===== src/rtl/writeback_arbiter_pkg.sv =====
// Shared types and constants for the writeback arbiter and its result queue.
package writeback_arbiter_pkg;

  localparam int REG_ADDR_W  = 5;
  localparam int NUM_REGS    = 32;
  // Widest result the queue entry can carry; modules use the low DATA_WIDTH bits.
  localparam int WB_DATA_MAX = 64;

  typedef logic [REG_ADDR_W-1:0] reg_addr_t;

  // One queued long-latency result; valid drops when the entry is killed or popped.
  typedef struct packed {
    logic                   valid;
    reg_addr_t              rd;
    logic [WB_DATA_MAX-1:0] data;
  } wb_entry_t;

  // Which source owns the register-file write port this cycle.
  typedef enum logic [1:0] {
    SRC_NONE,
    SRC_ALU,
    SRC_FIFO
  } wb_src_e;

  // One-hot of a destination register; r0 is hardwired and never tracked.
  function automatic logic [NUM_REGS-1:0] rd_onehot(input reg_addr_t rd);
    logic [NUM_REGS-1:0] m;
    m = '0;
    if (rd != '0) m[rd] = 1'b1;
    return m;
  endfunction

endpackage


===== src/rtl/writeback_arbiter_if.sv =====
// Execution-unit side bundle of the writeback arbiter: ALU and long-latency
// result ports in, register-file write port and pending-register mask out.
interface writeback_arbiter_if
  import writeback_arbiter_pkg::*;
#(
  parameter int DATA_WIDTH = 32
);

  logic                  aluValid;
  reg_addr_t             aluRd;
  logic [DATA_WIDTH-1:0] aluData;

  logic                  lsuValid;
  logic                  lsuReady;
  reg_addr_t             lsuRd;
  logic [DATA_WIDTH-1:0] lsuData;

  logic                  regWrite;
  reg_addr_t             writeRegister;
  logic [DATA_WIDTH-1:0] writeData;
  logic [NUM_REGS-1:0]   pendingMask;

  // Producer side (execution units and register file hookup).
  modport master (
    output aluValid, aluRd, aluData, lsuValid, lsuRd, lsuData,
    input  lsuReady, regWrite, writeRegister, writeData, pendingMask
  );

  // Arbiter side.
  modport slave (
    input  aluValid, aluRd, aluData, lsuValid, lsuRd, lsuData,
    output lsuReady, regWrite, writeRegister, writeData, pendingMask
  );

endinterface


===== src/rtl/writeback_arbiter_wb_fifo.sv =====
// In-order queue of long-latency results. Entries whose destination is
// overwritten by a younger ALU result are killed in place: they still pop in
// order but are no longer live, and drop out of the live register mask.
module wb_fifo
  import writeback_arbiter_pkg::*;
#(
  parameter int DATA_WIDTH = 32,
  parameter int DEPTH      = 2
) (
  input  logic                  clk,
  input  logic                  rst,
  input  logic                  push,
  input  reg_addr_t             push_rd,
  input  logic [DATA_WIDTH-1:0] push_data,
  input  logic                  pop,
  input  logic                  kill_en,
  input  reg_addr_t             kill_rd,
  output logic                  full,
  output logic                  empty,
  output logic                  head_live,
  output reg_addr_t             head_rd,
  output logic [DATA_WIDTH-1:0] head_data,
  output logic [NUM_REGS-1:0]   live_mask
);

  localparam int PTR_W = $clog2(DEPTH);
  localparam int CNT_W = PTR_W + 1;

  typedef logic [PTR_W-1:0] ptr_t;
  typedef logic [CNT_W-1:0] cnt_t;

  localparam cnt_t DEPTH_C = cnt_t'(DEPTH);

  wb_entry_t           mem   [DEPTH];
  wb_entry_t           mem_n [DEPTH];
  ptr_t                wr_ptr, wr_ptr_n;
  ptr_t                rd_ptr, rd_ptr_n;
  cnt_t                count, count_n;
  logic [NUM_REGS-1:0] live_mask_n;
  logic                push_ok, pop_ok;

  assign full    = (count == DEPTH_C);
  assign empty   = (count == '0);
  assign push_ok = push && !full;
  assign pop_ok  = pop && !empty;

  assign head_live = mem[rd_ptr].valid;
  assign head_rd   = mem[rd_ptr].rd;
  assign head_data = mem[rd_ptr].data[DATA_WIDTH-1:0];

  // Next queue state: pop, push, then kill so a same-cycle push is killed too.
  always_comb begin
    // NOTE: every output of this block gets a default first, so no path leaves
    // a variable unassigned and no latch is inferred; blocking '=' is correct
    // here because later statements must see earlier updates within the cycle.
    mem_n       = mem;
    wr_ptr_n    = wr_ptr;
    rd_ptr_n    = rd_ptr;
    count_n     = count;
    live_mask_n = '0;

    if (pop_ok) begin
      mem_n[rd_ptr].valid = 1'b0;
      rd_ptr_n            = rd_ptr + 1'b1;
    end

    if (push_ok) begin
      mem_n[wr_ptr].valid                  = 1'b1;
      mem_n[wr_ptr].rd                     = push_rd;
      mem_n[wr_ptr].data                   = '0;
      mem_n[wr_ptr].data[DATA_WIDTH-1:0]   = push_data;
      wr_ptr_n                             = wr_ptr + 1'b1;
    end

    if (kill_en) begin
      for (int i = 0; i < DEPTH; i++) begin
        if (mem_n[i].rd == kill_rd) mem_n[i].valid = 1'b0;
      end
    end

    case ({push_ok, pop_ok})
      2'b10:   count_n = count + 1'b1;
      2'b01:   count_n = count - 1'b1;
      default: count_n = count;
    endcase

    for (int i = 0; i < DEPTH; i++) begin
      if (mem_n[i].valid) live_mask_n = live_mask_n | rd_onehot(mem_n[i].rd);
    end
  end

  // Queue state register with synchronous reset.
  always_ff @(posedge clk) begin
    // NOTE: only the valid bits of the storage array are reset; rd/data are
    // don't-care while invalid, which keeps the array free of reset muxes.
    if (rst) begin
      wr_ptr    <= '0;
      rd_ptr    <= '0;
      count     <= '0;
      live_mask <= '0;
      for (int i = 0; i < DEPTH; i++) mem[i].valid <= 1'b0;
    end else begin
      wr_ptr    <= wr_ptr_n;
      rd_ptr    <= rd_ptr_n;
      count     <= count_n;
      live_mask <= live_mask_n;
      mem       <= mem_n;
    end
  end

endmodule


===== src/rtl/writeback_arbiter.sv =====
// Writeback arbiter: merges the never-stalled ALU result stream with queued
// long-latency results onto the single register-file write port. The ALU
// always wins; the queue drains in order during ALU-idle cycles.
module writeback_arbiter
  import writeback_arbiter_pkg::*;
#(
  parameter int DATA_WIDTH = 32,
  parameter int FIFO_DEPTH = 2
) (
  input logic                clk,
  input logic                rst,
  writeback_arbiter_if.slave bus
);

  logic                  lsu_ready;
  logic                  push, pop, kill_en;
  logic                  fifo_full, fifo_empty;
  logic                  head_live;
  reg_addr_t             head_rd;
  logic [DATA_WIDTH-1:0] head_data;
  logic [NUM_REGS-1:0]   live_mask;

  wb_src_e               src;
  logic                  reg_write_n, reg_write_q;
  reg_addr_t             write_register_n, write_register_q;
  logic [DATA_WIDTH-1:0] write_data_n, write_data_q;

  // A pop in this cycle does not open a slot until the next one.
  assign lsu_ready = !fifo_full && !rst;
  assign push      = bus.lsuValid && lsu_ready;
  assign pop       = !bus.aluValid && !fifo_empty;
  // The ALU result is younger than anything queued for the same register.
  assign kill_en   = bus.aluValid && (bus.aluRd != '0);

  wb_fifo #(
    .DATA_WIDTH (DATA_WIDTH),
    .DEPTH      (FIFO_DEPTH)
  ) u_fifo (
    .clk       (clk),
    .rst       (rst),
    .push      (push),
    .push_rd   (bus.lsuRd),
    .push_data (bus.lsuData),
    .pop       (pop),
    .kill_en   (kill_en),
    .kill_rd   (bus.aluRd),
    .full      (fifo_full),
    .empty     (fifo_empty),
    .head_live (head_live),
    .head_rd   (head_rd),
    .head_data (head_data),
    .live_mask (live_mask)
  );

  // Pick the write source; dead entries and r0 targets write nothing.
  always_comb begin
    src              = SRC_NONE;
    reg_write_n      = 1'b0;
    write_register_n = '0;
    write_data_n     = '0;

    if (bus.aluValid)     src = SRC_ALU;
    else if (!fifo_empty) src = SRC_FIFO;

    unique case (src)
      SRC_ALU: begin
        if (bus.aluRd != '0) begin
          reg_write_n      = 1'b1;
          write_register_n = bus.aluRd;
          write_data_n     = bus.aluData;
        end
      end
      SRC_FIFO: begin
        if (head_live && (head_rd != '0)) begin
          reg_write_n      = 1'b1;
          write_register_n = head_rd;
          write_data_n     = head_data;
        end
      end
      default: ;
    endcase
  end

  // Register-file write port register.
  always_ff @(posedge clk) begin
    // NOTE: sequential state uses non-blocking '<=' so every flop samples the
    // pre-edge values and the simulation order of always blocks cannot matter.
    if (rst) begin
      reg_write_q      <= 1'b0;
      write_register_q <= '0;
      write_data_q     <= '0;
    end else begin
      reg_write_q      <= reg_write_n;
      write_register_q <= write_register_n;
      write_data_q     <= write_data_n;
    end
  end

  assign bus.lsuReady      = lsu_ready;
  assign bus.regWrite      = reg_write_q;
  assign bus.writeRegister = write_register_q;
  assign bus.writeData     = write_data_q;
  assign bus.pendingMask   = live_mask;

endmodule


===== src/flat_wrapper.sv =====
// flat-port wrapper written by rule: the top's interface ports become plain ports
module writeback_arbiter_flat import writeback_arbiter_pkg::*;
#(
  parameter int DATA_WIDTH = 32,
  parameter int FIFO_DEPTH = 2
)
  (clk, rst, bus_aluValid, bus_aluRd, bus_aluData, bus_lsuValid, bus_lsuRd, bus_lsuData, bus_lsuReady, bus_regWrite, bus_writeRegister, bus_writeData, bus_pendingMask);
  writeback_arbiter_if #(.DATA_WIDTH(DATA_WIDTH)) bus_i ();
  input logic clk;
  input logic rst;
  input wire logic [$bits(bus_i.aluValid)-1:0] bus_aluValid;
  input wire logic [$bits(bus_i.aluRd)-1:0] bus_aluRd;
  input wire logic [$bits(bus_i.aluData)-1:0] bus_aluData;
  input wire logic [$bits(bus_i.lsuValid)-1:0] bus_lsuValid;
  input wire logic [$bits(bus_i.lsuRd)-1:0] bus_lsuRd;
  input wire logic [$bits(bus_i.lsuData)-1:0] bus_lsuData;
  output wire logic [$bits(bus_i.lsuReady)-1:0] bus_lsuReady;
  output wire logic [$bits(bus_i.regWrite)-1:0] bus_regWrite;
  output wire logic [$bits(bus_i.writeRegister)-1:0] bus_writeRegister;
  output wire logic [$bits(bus_i.writeData)-1:0] bus_writeData;
  output wire logic [$bits(bus_i.pendingMask)-1:0] bus_pendingMask;
  assign bus_i.aluValid = bus_aluValid;
  assign bus_i.aluRd = bus_aluRd;
  assign bus_i.aluData = bus_aluData;
  assign bus_i.lsuValid = bus_lsuValid;
  assign bus_i.lsuRd = bus_lsuRd;
  assign bus_i.lsuData = bus_lsuData;
  assign bus_lsuReady = bus_i.lsuReady;
  assign bus_regWrite = bus_i.regWrite;
  assign bus_writeRegister = bus_i.writeRegister;
  assign bus_writeData = bus_i.writeData;
  assign bus_pendingMask = bus_i.pendingMask;
  writeback_arbiter #(.DATA_WIDTH(DATA_WIDTH), .FIFO_DEPTH(FIFO_DEPTH)) u_core (.clk(clk), .rst(rst), .bus(bus_i));
endmodule

===== config.mk =====
export PLATFORM = asap7
export DESIGN_NAME = writeback_arbiter_flat
export DESIGN_NICKNAME = d
export VERILOG_FILES = /design/src/rtl/writeback_arbiter_pkg.sv /design/src/rtl/writeback_arbiter_if.sv /design/src/rtl/writeback_arbiter_wb_fifo.sv /design/src/rtl/writeback_arbiter.sv /design/src/flat_wrapper.sv
export SDC_FILE = /design/constraint.sdc
export NUM_CORES = 1
export LEC_CHECK = 0
export ABC_AREA = 1
export BUFFER_PORTS_ARGS = -buffer_cell BUFx2_ASAP7_75t_R
export CORE_ASPECT_RATIO = 2
export CORE_UTILIZATION = 58
export CORNER = BC
export DETAILED_ROUTE_END_ITERATION = 16
export HOLD_SLACK_MARGIN = 6.0
export PLACE_DENSITY = 0.85
export SYNTH_ARGS = -nofsm -noshare
export SYNTH_HDL_FRONTEND = slang
export SYNTH_SLANG_ARGS = --single-unit

===== constraint.sdc =====
# times in ps, capacitances in fF
create_clock -name clk -period 320 [get_ports clk]
set_input_delay 16 -clock clk [delete_from_list [all_inputs] [get_ports clk]]
set_output_delay 16 -clock clk [all_outputs]
set_load 1 [all_outputs]

-- Word level (Yosys, flattened, before mapping)
Cells that the tools add are included.
- output and inout port bits: 71
- bits in registers: 214
- add/subtract/negate cells: 4
- reduce and logical (&&, ||, !) cells: 21
- $lt $le $gt $ge: 8
- equality and inequality tests: 7
- bitwise gates (word level): 3
- mux-type cells: 45
- operator list (operator ; count):
    $bwmux W140 ; 5
    $demux W70 S1 ; 5
    $mux W70 ; 5
    $mux W140 ; 2
    $mux W32 ; 8
    $mux W69 ; 1
    $mux W64 ; 1
    $pmux W32 S2 ; 1
    $or A32 B32 Y32 ; 1
    $reduce_bool A5 Y1 ; 4
    $lt A5 B6 Y1 const B ; 2
    $logic_and A1 B1 Y1 ; 11
    $demux W1 S5 ; 2
    $eq A5 B5 Y1 ; 2
    $ge A5 B1 Y1 const B ; 2
    $mux W5 ; 2
    $pmux W5 S2 ; 1
    $mux W1 ; 8
    $eq A2 B2 Y1 const B ; 3
    $eq A2 B1 Y1 const B ; 2
    $ge A2 B2 Y1 const B ; 2
    $logic_not A1 Y1 ; 4
    $lt A2 B1 Y1 const B ; 2
    $mux W2 ; 2
    8 further kinds ; 10

-- Logic depth before layout (Yosys ltp)
Gate-level depths: netlist of run 1.
- word-level depth: 20
- mapped depth: 14

-- By module
A second synthesis of run 1 with hierarchy kept.
- cell total of the unflattened synthesis: 986
- area, all modules: 115.415 um^2
- modules (own cells, without submodules) (module ; sequential area each (um^2) ; cells an instance ; area an instance (um^2) ; instances):
    wb_fifo ; 32.368 ; 777 ; 89.230 ; 1
    writeback_arbiter ; 11.081 ; 209 ; 26.186 ; 1

-- Least setup slack after synthesis of run 1
Ideal clock, no wire load.
- path type: reg2reg
- from: reg u_core.u_fifo.count[0]
- to: reg u_core.u_fifo.live_mask[10]
- required time: 304.6 ps
- arrival: 242.4 ps
- stages on the path, launching flop included: 13
- setup slack: 62.2 ps
- path buffers: 2
- library setup time: 15.4 ps
- path through: DFFHQNx1 > INVx1 > OAI21x1 > NOR2x2 > BUFx4f > NAND2x1 > NOR2x1 > OAI21x1 > AOI21x1 > AOI21x1 > BUFx2 > NAND2x1 > NAND2x1
- word-level cells in the longest chain between the ends: 18
- ends and longest elaborated chain (item ; RTL line ; text):
    start, declared ; writeback_arbiter_wb_fifo.sv:38 ; cnt_t count, count_n;
    start signal, assigned ; writeback_arbiter_wb_fifo.sv:105 ; count <= count_n;
    $logic_not A2 Y1 ; writeback_arbiter_wb_fifo.sv:43 ; assign empty = (count == '0);
    $logic_not A1 Y1 ; writeback_arbiter_wb_fifo.sv:45, writeback_arbiter.sv:31 ;
    $logic_and A1 B1 Y1 ; writeback_arbiter.sv:31 ; assign pop = !bus.aluValid && !fifo_empty;
    $logic_and A1 B1 Y1 ; writeback_arbiter_wb_fifo.sv:45 ; assign pop_ok = pop && !empty;
    $mux W140 ; writeback_arbiter_wb_fifo.sv:62 ; if (pop_ok) begin
    $bwmux W140 ; writeback_arbiter_wb_fifo.sv:68 ; mem_n[wr_ptr].valid = 1'b1;
    $bwmux W140 ; writeback_arbiter_wb_fifo.sv:69 ; mem_n[wr_ptr].rd = push_rd;
    $bwmux W140 ; writeback_arbiter_wb_fifo.sv:70 ; mem_n[wr_ptr].data = '0;
    [... 2 more ...] ; n/a ;
    $lt A5 B6 Y1 (implied by the code) / $ge A5 B1 Y1 (equally long branches) ; writeback_arbiter_pkg.sv:29 ; if (rd != '0) m[rd] = 1'b1;
    $logic_and A1 B1 Y1 (implied by the code) ; writeback_arbiter_pkg.sv:29 ;
    $mux W1 (implied by the code) ; writeback_arbiter_pkg.sv:29 ;
    $demux W1 S5 ; writeback_arbiter_pkg.sv:29 ;
    $mux W32 ; writeback_arbiter_pkg.sv:29 ;
    $mux W32 ; writeback_arbiter_wb_fifo.sv:88 ; if (mem_n[i].valid) live_mask_n = live_mask_n | rd_onehot(mem_n[i].rd);
    $or A32 B32 Y32 ; writeback_arbiter_wb_fifo.sv:88 ;
    $mux W32 * ; writeback_arbiter_wb_fifo.sv:88 ;
    end signal, assigned ; writeback_arbiter_wb_fifo.sv:106 ; live_mask <= live_mask_n;
    end, declared ; writeback_arbiter_wb_fifo.sv:23 ; output logic [NUM_REGS-1:0] live_mask
Every way passes the cells marked *; elsewhere a longest branch is shown, timed or not. The select of a mux whose other input is x is not followed.
A chain may end at the register's enable or synchronous reset.

-- Final worst setup path of run 1
- from: reg u_core.u_fifo.count[0]
- to: reg u_core.u_fifo.live_mask[13]
Same word-level chain as after synthesis.

==> metrics.csv, run 1 <==
stage,metric,value,unit
synthesis,synth_top_area_frac,0.373,
finish,nFillCells,775,
power_and_ir_drop,p_total,2.49,mW
timing,finalMaxSlewViolations,0,
synthesis,avgSynthCellArea,0.121,sq um
setup_path,reg2reg_depth,10,
power_and_ir_drop,vdd_drop_max,0.00800,V
synthesis,synth.most_common_cell,NAND2x1,
floorplanning,die_x,12.0,um
floorplanning,io_pins,149,
setup_path,cp.arrival,355,ps
routing,routed-wl-m4,264,um
power_and_ir_drop,clkPwrFrac,0.301,
routing,viasPerCell,6.27,
timing,worst_slew_pin_slew,165,ps
floorplanning,core_area,196,sq um
floorplanning,fp.dieH,22.0,um
clock_tree,cts.sinks,149,
finish,seq_area,43.5,sq um
power_and_ir_drop,power.switching,0.840,mW
synthesis,syn-cell-area,116,sq um
power_and_ir_drop,power.share.switching,0.337,
flow_run,maxCapViolCount,0,
run_status,run_status,"complete, no violations",
synthesis,synth_flop_cell,DFFHQNx1,
clock_tree,cts_buffers,17,
routing,wl,3130,um
timing,timing.final.crit_share,0.923,
synthesis,synth_seq_cells,149,
finish,drive_above_1_share,0.388,
setup_path,cp-start-kind,register,
global_routing,grt_pass1_vias,9278,
synthesis,ys_types,26,
power_and_ir_drop,p_seq_frac,0.388,
synthesis,synth_comb_area_leader,simple AND/OR/NAND/NOR gates,
placement,gp_congestion,0.542,
global_routing,grt-ovfl-total,0,
setup_path,cp-end-kind,register,
setup_path,crit_required,380,ps
timing,max_freq,3380,MHz
hold_path,hold_end,u_core.u_fifo.mem[137],
setup_path,r2r_end,u_core.u_fifo.live_mask[13],
global_routing,grt_max_degree,65,
floorplanning,floorplan.initialDensity,0.594,
clock_tree,h-tree-depth,4,
setup_path,crit_type,register to register,
global_routing,grt_pass1_wl,4470,um
hold_path,min_from,bus_lsuValid,
setup_path,cp_max_fo,11,
finish,multi_input_area,62.5,sq um
finish,area_growth,35.1,%
routing,wl_per_cell,2.01,um
routing,drtPass1Iterations,3,
clock_tree,path_clk_slew,13,ps
synthesis,synth-seq-area-share,0.373,
synthesis,netlist_top_cells_count,"NAND2x1 (199), DFFHQNx1 (149), INVx1 (137)",
hold_path,hp-class,input pin to register,
placement,numPortBuffers,147,
clock_tree,clk_path_buf_depth,2,
routing,drt_iter0_drc,162,
hold_path,whs_path_depth,4,
clock_tree,cts_root_buf,BUFx4,
finish,nets,1478,
floorplanning,rows,73,
routing,ant_nets,0,
synthesis,synth_area_leaders,"DFFHQNx1 (37%), NAND2x1 (15%), NOR2x1 (9.6%), NOR3x1 (8.5%), AO21x1 (8.1%)",
synthesis,yosysWarnings,1,
synthesis,async_flop_share,0,
routing,vias,9761,
synthesis,synthAdderAreaFrac,0,
setup_path,reg2reg_slack,25,ps
timing,fin_skew,6.14,ps
synthesis,yosys.area.top_type,DFFHQNx1,
finish,n_antenna_cell,0,
power_and_ir_drop,p_leak,90.5,nW
synthesis,synth_compound_area_frac,0.165,
timing,rsz0062_at_grt,no,
setup_path,r2r-start,u_core.u_fifo.count[0],
clock_tree,insertion_delay,64,ps
synthesis,synth_nets,1041,
synthesis,postSynthCellCount,963,
floorplanning,die_area,265,sq um
synthesis,synth-xor-area-share,0.00276,
timing,setup_viol,0,
timing,maxSlewHeadroom,0.486,
placement,hpwl,1630,um
timing,setup-tns-final,0,ps
timing,finalHoldViolCount,0,
routing,m3WireLength,1790,um
routing,wl_m2,923,um
clock_tree,cts_tree,built,
global_routing,grt_usage,0.130,
power_and_ir_drop,powerDensity,15900,nW/um^2
timing,period_minus_slack,295,ps
power_and_ir_drop,p_comb_frac,0.310,
routing,drcViolationCount,0,
power_and_ir_drop,p_int,1.65,mW
synthesis,synth-simple-area-share,0.369,
==> worst max-delay path by stage <==
stage	startpoint	to	slack [ps]	cells after the start
2_1_floorplan	u_core.u_fifo.count[0]	u_core.u_fifo.live_mask[10]	62	12
3_3_place_gp	u_core.u_fifo.count[0]	u_core.u_fifo.live_mask[5]	31	10
3_5_place_dp	u_core.u_fifo.count[0]	u_core.u_fifo.live_mask[9]	26	10
4_1_cts	u_core.u_fifo.count[0]	u_core.u_fifo.live_mask[9]	27	10
5_1_grt	u_core.u_fifo.count[0]	u_core.u_fifo.live_mask[9]	15	10
6_report	u_core.u_fifo.count[0]	u_core.u_fifo.live_mask[13]	25	10
==> power by group through the flow <==
| stage | Combinational, mW | Clock (mW) | Sequential, mW |
|---|---|---|---|
| finish | 0.773 | 0.752 | 0.969 |
| global placement | 0.625 | 0 | 0.979 |
| floorplan | 0.556 | 0 | 0.970 |
| detailed placement | 0.630 | 0 | 0.981 |
| global route | 0.798 | 0.772 | 0.972 |
| CTS | 0.727 | 0.747 | 0.961 |
==> critical path, stage by stage (launching register included) <==
cell,delay (ps)
DFFHQNx1,51
INVx1,17
OAI21x1,23
NOR2x2,33
NAND2x1,17
NAND2x1,27
INVx1,21
NAND2x1,45
NOR3x1,27
NAND2x1,16
NAND2x1,7
==> cells by family after synthesis <==
kind of cell              count (synthesis)
xor gates and xnor gates                  2
DFF                                     149
buffers and inverters                   194
other                                     1
AOI/OAI and AO/OA                       192
and+or+nand+nor                         425
==> layout by cell type, fill, tap and decap left out, drive strengths merged, types with 2 or more instances in the layout <==
master   synthesis  final
AND2            12     12
AND3             2      2
AO21           108    108
AOI21           50     50
BUF             50    492
CKINVDC          0      2
DFFHQN         149    149
INV            144    149
NAND2          212    212
NAND3            3      3
NOR2           132    132
NOR3            62     62
OA21             7      7
OAI21           25     25
XOR2             2      2
==> metrics by stage <==
step	hold WS, ps	cell area [sq um]	worst slack, ps	utilization	cells
3_5_place_dp	32.9	129	25.8	0.657	1219
3_3_place_gp	32.7	129	30.5	0.657	1219
2_1_floorplan	19.6	116	62.2	-	963
4_1_cts	-31.6	153	27.2	0.781	1501
6_report	8.16	157	24.6	0.803	1558
5_1_grt	5.71	157	15.4	0.803	1558
==> flip-flops by register name, summed over array words and instances (netlist names) <==
name,count
u_core.u_fifo.mem,76
u_core.bus.writeData,32
u_core.u_fifo.live_mask,31
u_core.bus.writeRegister,5
u_core.u_fifo.count,2
u_core.bus.regWrite,1
u_core.u_fifo.rd_ptr,1
u_core.u_fifo.wr_ptr,1
==> area by class of cell <==
class,instances,share of cell area
flip-flops and latches,149,0.276
inverters,144,0.0409
repair buffers,468,0.219
clock buffers,24,0.0316
well taps,146,0.0271
clock inverters,7,0.00677
multi-input cells,619,0.398
tie cells,1,0.000278
==> per-layer routing <==
layer / vias to the layer above / global-route usage / part of all wire
M7: - / 0 / 0
M6: 0 / 0 / 0
M5: 0 / 0.0480 / 0.048
M4: 123 / 0.0261 / 0.084
M3: 679 / 0.318 / 0.57
M2: 5116 / 0.232 / 0.30
M1: 3843 / - / -
==> what timing repair did <==
| action | in CTS | in global routing |
|---|---|---|
| setup endpoints to repair | 0 | 0 |
| endpoints found under the hold margin | 115 | 29 |
| hold buffers | 251 | 57 |
| resized for setup | 0 | 0 |
| setup buffers | 0 | 0 |
Note: power is estimated with default switching activity, not from simulation.
==> inputs of run 2 (changes only) <==
--- a/config.mk
+++ b/config.mk
@@ -5,14 +5,13 @@
 export SDC_FILE = /design/constraint.sdc
 export NUM_CORES = 1
 export LEC_CHECK = 0
-export ABC_AREA = 1
 export BUFFER_PORTS_ARGS = -buffer_cell BUFx2_ASAP7_75t_R
 export CORE_ASPECT_RATIO = 2
-export CORE_UTILIZATION = 58
+export CORE_UTILIZATION = 56
 export CORNER = BC
 export DETAILED_ROUTE_END_ITERATION = 16
 export HOLD_SLACK_MARGIN = 6.0
-export PLACE_DENSITY = 0.85
+export PLACE_DENSITY = 0.8
 export SYNTH_ARGS = -nofsm -noshare
 export SYNTH_HDL_FRONTEND = slang
 export SYNTH_SLANG_ARGS = --single-unit
==> metrics.csv, run 2 <==
stage,metric,value,unit,change
setup_path,cp-start-kind,register,,
clock_tree,cts_setup_buffers,0,,unchanged
global_routing,grt_max_degree,65,,unchanged
placement,dpl_cell_area,107,sq um,-17%
synthesis,synth_top_area_frac,0.458,,+0.0842
timing,period_minus_slack,297,ps,+1.38 ps
setup_path,reg2reg_depth,7,,-3
finish,area_growth,41.8,%,
setup_path,crit_required,379,ps,about the same
setup_path,cp_max_fo,64,,+53
floorplanning,die_x,11.2,um,-6.7%
hold_path,hp-class,input pin to register,,
finish,nFillCells,655,,-15%
routing,wl,2830,um,-9.3%
timing,finalHoldViolCount,0,,unchanged
floorplanning,rows,67,,-8.2%
synthesis,ys_types,25,,-3.8%
routing,wl_per_cell,2.17,um,+8.3%
synthesis,synth_seq_cells,149,,unchanged
routing,drt_iter0_drc,229,,+41%
finish,n_antenna_cell,0,,unchanged
timing,maxSlewHeadroom,0.317,,-0.169
setup_path,cp.arrival,355,ps,about the same
synthesis,synth_flop_cell,DFFHQNx1,,
setup_path,crit_type,register to register,,
timing,worst_slew_pin_slew,219,ps,+54.0 ps
timing,layout_setup_ws,23.2,ps,-1.38 ps
floorplanning,core_area,166,sq um,-15%
clock_tree,clk_path_buf_depth,2,,unchanged
synthesis,yosys.area.top_type,DFFHQNx1,,
placement,numPortBuffers,147,,unchanged
synthesis,yosysWarnings,1,,unchanged
timing,max_freq,3370,MHz,-0.47%
routing,ant_nets,0,,unchanged
finish,drive_above_1_share,0.481,,+0.0931
finish,mostFrequentLayoutCells,"BUFx2 (428), DFFHQNx1 (148), INVx1 (94)",,
finish,seq_area,43.5,sq um,unchanged
floorplanning,io_pins,149,,unchanged
flow_run,maxCapViolCount,0,,unchanged
power_and_ir_drop,vdd_drop_max,0.00761,V,-4.9%
floorplanning,fp.dieH,20.4,um,-7.3%
routing,drtPass1Iterations,4,,+1
timing,finalMaxSlewViolations,0,,unchanged
timing,hold_slack,9.63,ps,+1.47 ps
finish,largest_reg_flops,76,,unchanged
power_and_ir_drop,p_leak,82.5,nW,-8.9%
timing,timing.final.crit_share,0.928,,+0.00432
floorplanning,floorplan.initialDensity,0.572,,-0.0224
finish,regMostFlops,u_core.u_fifo.mem,,
synthesis,synth_nets,825,,-21%
clock_tree,insertion_delay,64,ps,about the same
routing,viasPerCell,6.75,,+7.7%
routing,m3WireLength,1660,um,-7.2%
hold_path,whs_path_depth,5,,+1
synthesis,avgSynthCellArea,0.127,sq um,+5.2%
clock_tree,cts_tree,built,,
placement,hpwl,1580,um,-2.9%
setup_path,cp-end-kind,register,,
clock_tree,path_clk_slew,13,ps,about the same
routing,vias,8802,,-9.8%
clock_tree,cts_resized,0,,unchanged
global_routing,grt-ovfl-total,0,,unchanged
finish,stdcell_area,135,sq um,-14%
synthesis,synth-seq-area-share,0.458,,+0.0842
clock_tree,cts_root_buf,BUFx4,,
run_status,run_status,"complete, no violations",,
timing,rsz0062_at_grt,no,,
synthesis,synth.most_common_cell,DFFHQNx1,,
synthesis,async_flop_share,0,,unchanged
clock_tree,cts_buffers,17,,unchanged
placement,gp_congestion,0.560,,+3.4%
synthesis,postSynthCellCount,747,,-22%
timing,setup-tns-final,0,ps,unchanged
synthesis,netlist_top_cells_count,"DFFHQNx1 (149), INVx1 (94), NAND2x1 (89)",,
clock_tree,cts.sinks,149,,unchanged
clock_tree,h-tree-depth,4,,unchanged
global_routing,grt_pass1_vias,8166,,-12%
finish,nets,1235,,-16%
routing,routed-wl-m4,265,um,+0.38%
timing,fin_skew,4.71,ps,-1.43 ps
routing,drcViolationCount,0,,unchanged
global_routing,grt_usage,0.138,,+0.00725
finish,layout_commonest_cell,BUFx2,,
floorplanning,die_area,229,sq um,-14%
finish,multi_input_area,43.6,sq um,-30%
timing,setup_viol,0,,unchanged
placement,pre_cts_ws,30.0,ps,+4.19 ps
routing,wl_m2,755,um,-18%
power_and_ir_drop,powerDensity,18300,nW/um^2,+15%
synthesis,syn-cell-area,94.9,sq um,-18%
global_routing,grt_pass1_wl,3950,um,-12%
synthesis,synth_area_leaders,"DFFHQNx1 (46%), NAND2x1 (8.2%), AO32x1 (7.6%), AO21x1 (7.2%), NOR2x1 (6.7%)",,
run 2: cell types whose count changed after synthesis, sizes merged, moves of 11 or more:
cell / change
AO32: +62
OAI21: -25
OR3: +11
OA211: +11
AND3: +22
AOI21: -45
NOR2: -59
AND2: +36
NAND2: -123
NOR3: -62
AO21: -30
INV: -46
AO22: +14
run 2: path summary, 6_finish.rpt:
| kind | startpoint | end | slack, ps |
|---|---|---|---|
| setup / recovery | u_core.u_fifo.count[0] | u_core.u_fifo.mem[18] | 23 |
| hold / removal | bus_aluRd[1] | u_core.bus.writeRegister[1] | 10 |
| setup reg to reg | u_core.u_fifo.count[0] | u_core.u_fifo.mem[18] | 23 |
| hold reg to reg | u_core.u_fifo.mem[75] | u_core.u_fifo.mem[75] | 51 |
run 2: area by class of cell:
type | instances | share of cell area
Timing Repair Buffer | 435 | 0.237
Clock buffer | 26 | 0.0468
Sequential cell | 149 | 0.323
Inverter | 98 | 0.0325
Clock inverter | 6 | 0.00780
Tie cell | 1 | 0.000325
Multi-Input combinational cell | 455 | 0.324
Tap cell | 134 | 0.0290
run 2: power by group:
| part | switching (mW) | leakage (nW) | internal [mW] |
|---|---|---|---|
| Clock | 0.314 | 6.68 | 0.578 |
| Combinational | 0.277 | 52.1 | 0.319 |
| Sequential | 0.0997 | 23.7 | 0.878 |
run 2: critical path, cell delays in order (launching register included):
cell,delay (ps)
DFFHQNx1,52
INVx2,14
OA211x2,41
AND2x2,24
BUFx3,47
NOR2x1,24
AO21x1,20
BUFx2,14
run 2: layer usage:
metal | share of wire | GRT usage
M7 | 0 | 0
M6 | 0 | 0
M5 | 0.054 | 0.0530
M4 | 0.094 | 0.0295
M3 | 0.59 | 0.349
M2 | 0.27 | 0.222
run 2: cell families after synthesis:
family / share of synthesized area
AOI/OAI and AO/OA: 0.210
xor gates and xnor gates: 0.00507
buffers and inverters: 0.0828
DFF: 0.458
other: 0.000461
and+or+nand+nor: 0.244
run 2: metrics by stage:
step / power, mW / util / instances
2_1_floorplan: 1.37 / - / 747
3_3_place_gp: 1.44 / 0.643 / 992
3_5_place_dp: 1.45 / 0.643 / 992
4_1_cts: 2.41 / 0.779 / 1232
5_1_grt: 2.50 / 0.811 / 1304
6_report: 2.47 / 0.811 / 1304
run 2: repair_timing:
action                                  CTS  global route
endpoints found under the hold margin   116            36
endpoints found under the setup margin    0             0
hold buffers                            208            72
==> inputs of run 3 (changes only) <==
--- a/config.mk
+++ b/config.mk
@@ -6,7 +6,7 @@
 export NUM_CORES = 1
 export LEC_CHECK = 0
 export BUFFER_PORTS_ARGS = -buffer_cell BUFx2_ASAP7_75t_R
-export CORE_ASPECT_RATIO = 2
+export CORE_ASPECT_RATIO = 0.7
 export CORE_UTILIZATION = 56
 export CORNER = BC
 export DETAILED_ROUTE_END_ITERATION = 16
==> metrics.csv, run 3 (synthesis results as in run 2) <==
stage,metric,value,unit,change
run_status,run_status,"complete, no violations",,
global_routing,gr-usage-m3,0.250,,-0.0991
setup_path,crit_type,register to register,,
routing,drtPass1Iterations,4,,unchanged
timing,maxSlewHeadroom,0.504,,+0.187
timing,setup-tns-final,0,ps,unchanged
finish,mostFrequentLayoutCells,"BUFx2 (431), DFFHQNx1 (148), INVx1 (94)",,
setup_path,max_stage_delay,51,ps,about the same
global_routing,grt_pass1_wl,3600,um,-9.0%
floorplanning,rows,40,,-40%
setup_path,cp-end-kind,register,,
finish,drive_above_1_share,0.482,,about the same
power_and_ir_drop,power.switching,0.651,mW,-5.8%
timing,rsz0062_at_grt,no,,
placement,hpwl,1420,um,-10%
clock_tree,cts_buffers,17,,unchanged
setup_path,crit_required,382,ps,+3 ps
finish,largest_reg_flops,76,,unchanged
clock_tree,h-tree-depth,4,,unchanged
setup_path,reg2reg_slack,30,ps,+7 ps
flow_run,maxCapViolCount,0,,unchanged
routing,wl_per_cell,1.93,um,-11%
global_routing,grt-busiest-layer,M2,,
hold_path,hp-class,input pin to register,,
global_routing,grt_max_degree,65,,unchanged
power_and_ir_drop,power.share.switching,0.277,,-0.00313
floorplanning,fp.dieH,12.9,um,-37%
finish,layout_commonest_cell,BUFx2,,
clock_tree,cts_tree,built,,
clock_tree,cts_setup_buffers,0,,unchanged
power_and_ir_drop,powerDensity,17800,nW/um^2,-2.7%
routing,viasPerCell,6.76,,about the same
global_routing,grt_usage,0.123,,-0.0141
floorplanning,floorplan.initialDensity,0.567,,-0.00448
timing,finalHoldViolCount,0,,unchanged
clock_tree,cts.sinks,149,,unchanged
timing,timing.final.crit_share,0.905,,-0.0229
global_routing,grt_pass1_vias,7669,,-6.1%
setup_path,cpMostUsedCell,OA211x2,,
power_and_ir_drop,vdd_drop_max,0.00980,V,+29%
timing,period_minus_slack,290,ps,-7.31 ps
setup_path,crit_chain,INVx2 > OA211x2 > NAND2x1 > OA211x2 > OR4x1 > OR2x2 > AO32x1,,
floorplanning,core_area,167,sq um,+0.79%
setup_path,crit_path_top_delay_cell,DFFHQNx1,,
clock_tree,insertion_delay,67,ps,+3 ps
finish,n_antenna_cell,0,,unchanged
timing,hold_slack,6.64,ps,-2.99 ps
power_and_ir_drop,p_comb_frac,0.247,,+0.005
global_routing,grt-ovfl-total,0,,unchanged
setup_path,cp-start-kind,register,,
finish,nFillCells,675,,+3.1%
timing,finalMaxSlewViolations,0,,unchanged
power_and_ir_drop,p_seq_frac,0.416,,+0.020
power_and_ir_drop,clkPwrFrac,0.337,,-0.025
setup_path,cp_max_fo,30,,-53%
routing,vias,8451,,-4.0%
routing,ant_nets,0,,unchanged
timing,setup_viol,0,,unchanged
timing,fin_skew,9.19,ps,+4.49 ps
clock_tree,path_clk_slew,12,ps,about the same
finish,nets,1236,,+0.081%
finish,regMostFlops,u_core.u_fifo.mem,,
clock_tree,clk_path_buf_depth,2,,unchanged
floorplanning,io_pins,149,,unchanged
timing,worst_slew_pin_slew,159,ps,-59.7 ps
global_routing,use_m2,0.269,,+0.0479
finish,area_growth,38.9,%,
power_and_ir_drop,p_leak,81.7,nW,-1.0%
clock_tree,cts_root_buf,BUFx4,,
routing,drcViolationCount,0,,unchanged
routing,drt_iter0_drc,220,,-3.9%
routing,wl,2410,um,-15%
global_routing,grt_use_m4,0.0441,,+0.0146
power_and_ir_drop,p_int,1.70,mW,-4.3%
floorplanning,die_x,17.6,um,+57%
timing,max_freq,3450,MHz,+2.5%
placement,gp_congestion,0.583,,+4.1%
setup_path,cp.arrival,351,ps,-4 ps
placement,numPortBuffers,147,,unchanged
floorplanning,die_area,226,sq um,-1.0%
[run 3: power groups by stage]
stage | logic, mW | registers, mW | clock network [mW]
4_1_cts | 0.541 | 0.976 | 0.791
3_3_place_gp | 0.446 | 0.994 | 0
2_1_floorplan | 0.391 | 0.979 | 0
3_5_place_dp | 0.453 | 0.996 | 0
5_1_grt | 0.605 | 0.983 | 0.817
6_report | 0.580 | 0.978 | 0.792
[run 3: per-stage QoR]
stage	std cells	worst slack (ps)	cell area, sq um	util	total power [mW]
after floorplan	747	72.6	94.9	-	1.37
after global placement	936	42.2	105	0.628	1.44
after detailed placement	936	32.4	105	0.628	1.45
after CTS	1164	35.5	126	0.750	2.31
after global routing	1251	20.6	132	0.788	2.40
final	1251	30.5	132	0.788	2.35
[run 3: path summary, 6_finish.rpt]
kind | endpoint | cells past startpoint | start
worst max register to register | u_core.u_fifo.live_mask[12] | 7 | u_core.u_fifo.count[0]
worst min register to register | u_core.u_fifo.mem[88] | 2 | u_core.u_fifo.mem[88]
worst min-delay path | u_core.u_fifo.mem[66] | 5 | bus_lsuRd[2]
worst max-delay path | u_core.u_fifo.live_mask[12] | 7 | u_core.u_fifo.count[0]
[run 3: layer usage]
layer	wire (um)	share of wire
M2	814	0.34
M3	1210	0.50
M4	303	0.13
M5	91	0.038
M6	0	0
M7	0	0
[run 3: final cells by class]
type                       count  area [sq um]  area share
multi-input combinational    455          43.6       0.330
tie                            1        0.0437    0.000332
inverter                      98          4.37      0.0332
clock buffer                  26          5.57      0.0422
sequential                   149          43.5       0.330
tap                           80          2.33      0.0177
timing repair buffer         436          32.0       0.243
clock inverter                 6         0.539     0.00409
[run 3: critical path: cells and delay by family, from the launching register on]
| kind | cells | cell delay [ps] |
|---|---|---|
| flops | 1 | 51 |
| simple gates | 3 | 107 |
| buf+inv | 1 | 14 |
| compound gates | 3 | 104 |
[run 3: what timing repair did]
action                                 in CTS  in global routing
hold buffers                              196                 87
resized for setup                           0                  0
endpoints found under the hold margin     116                 40
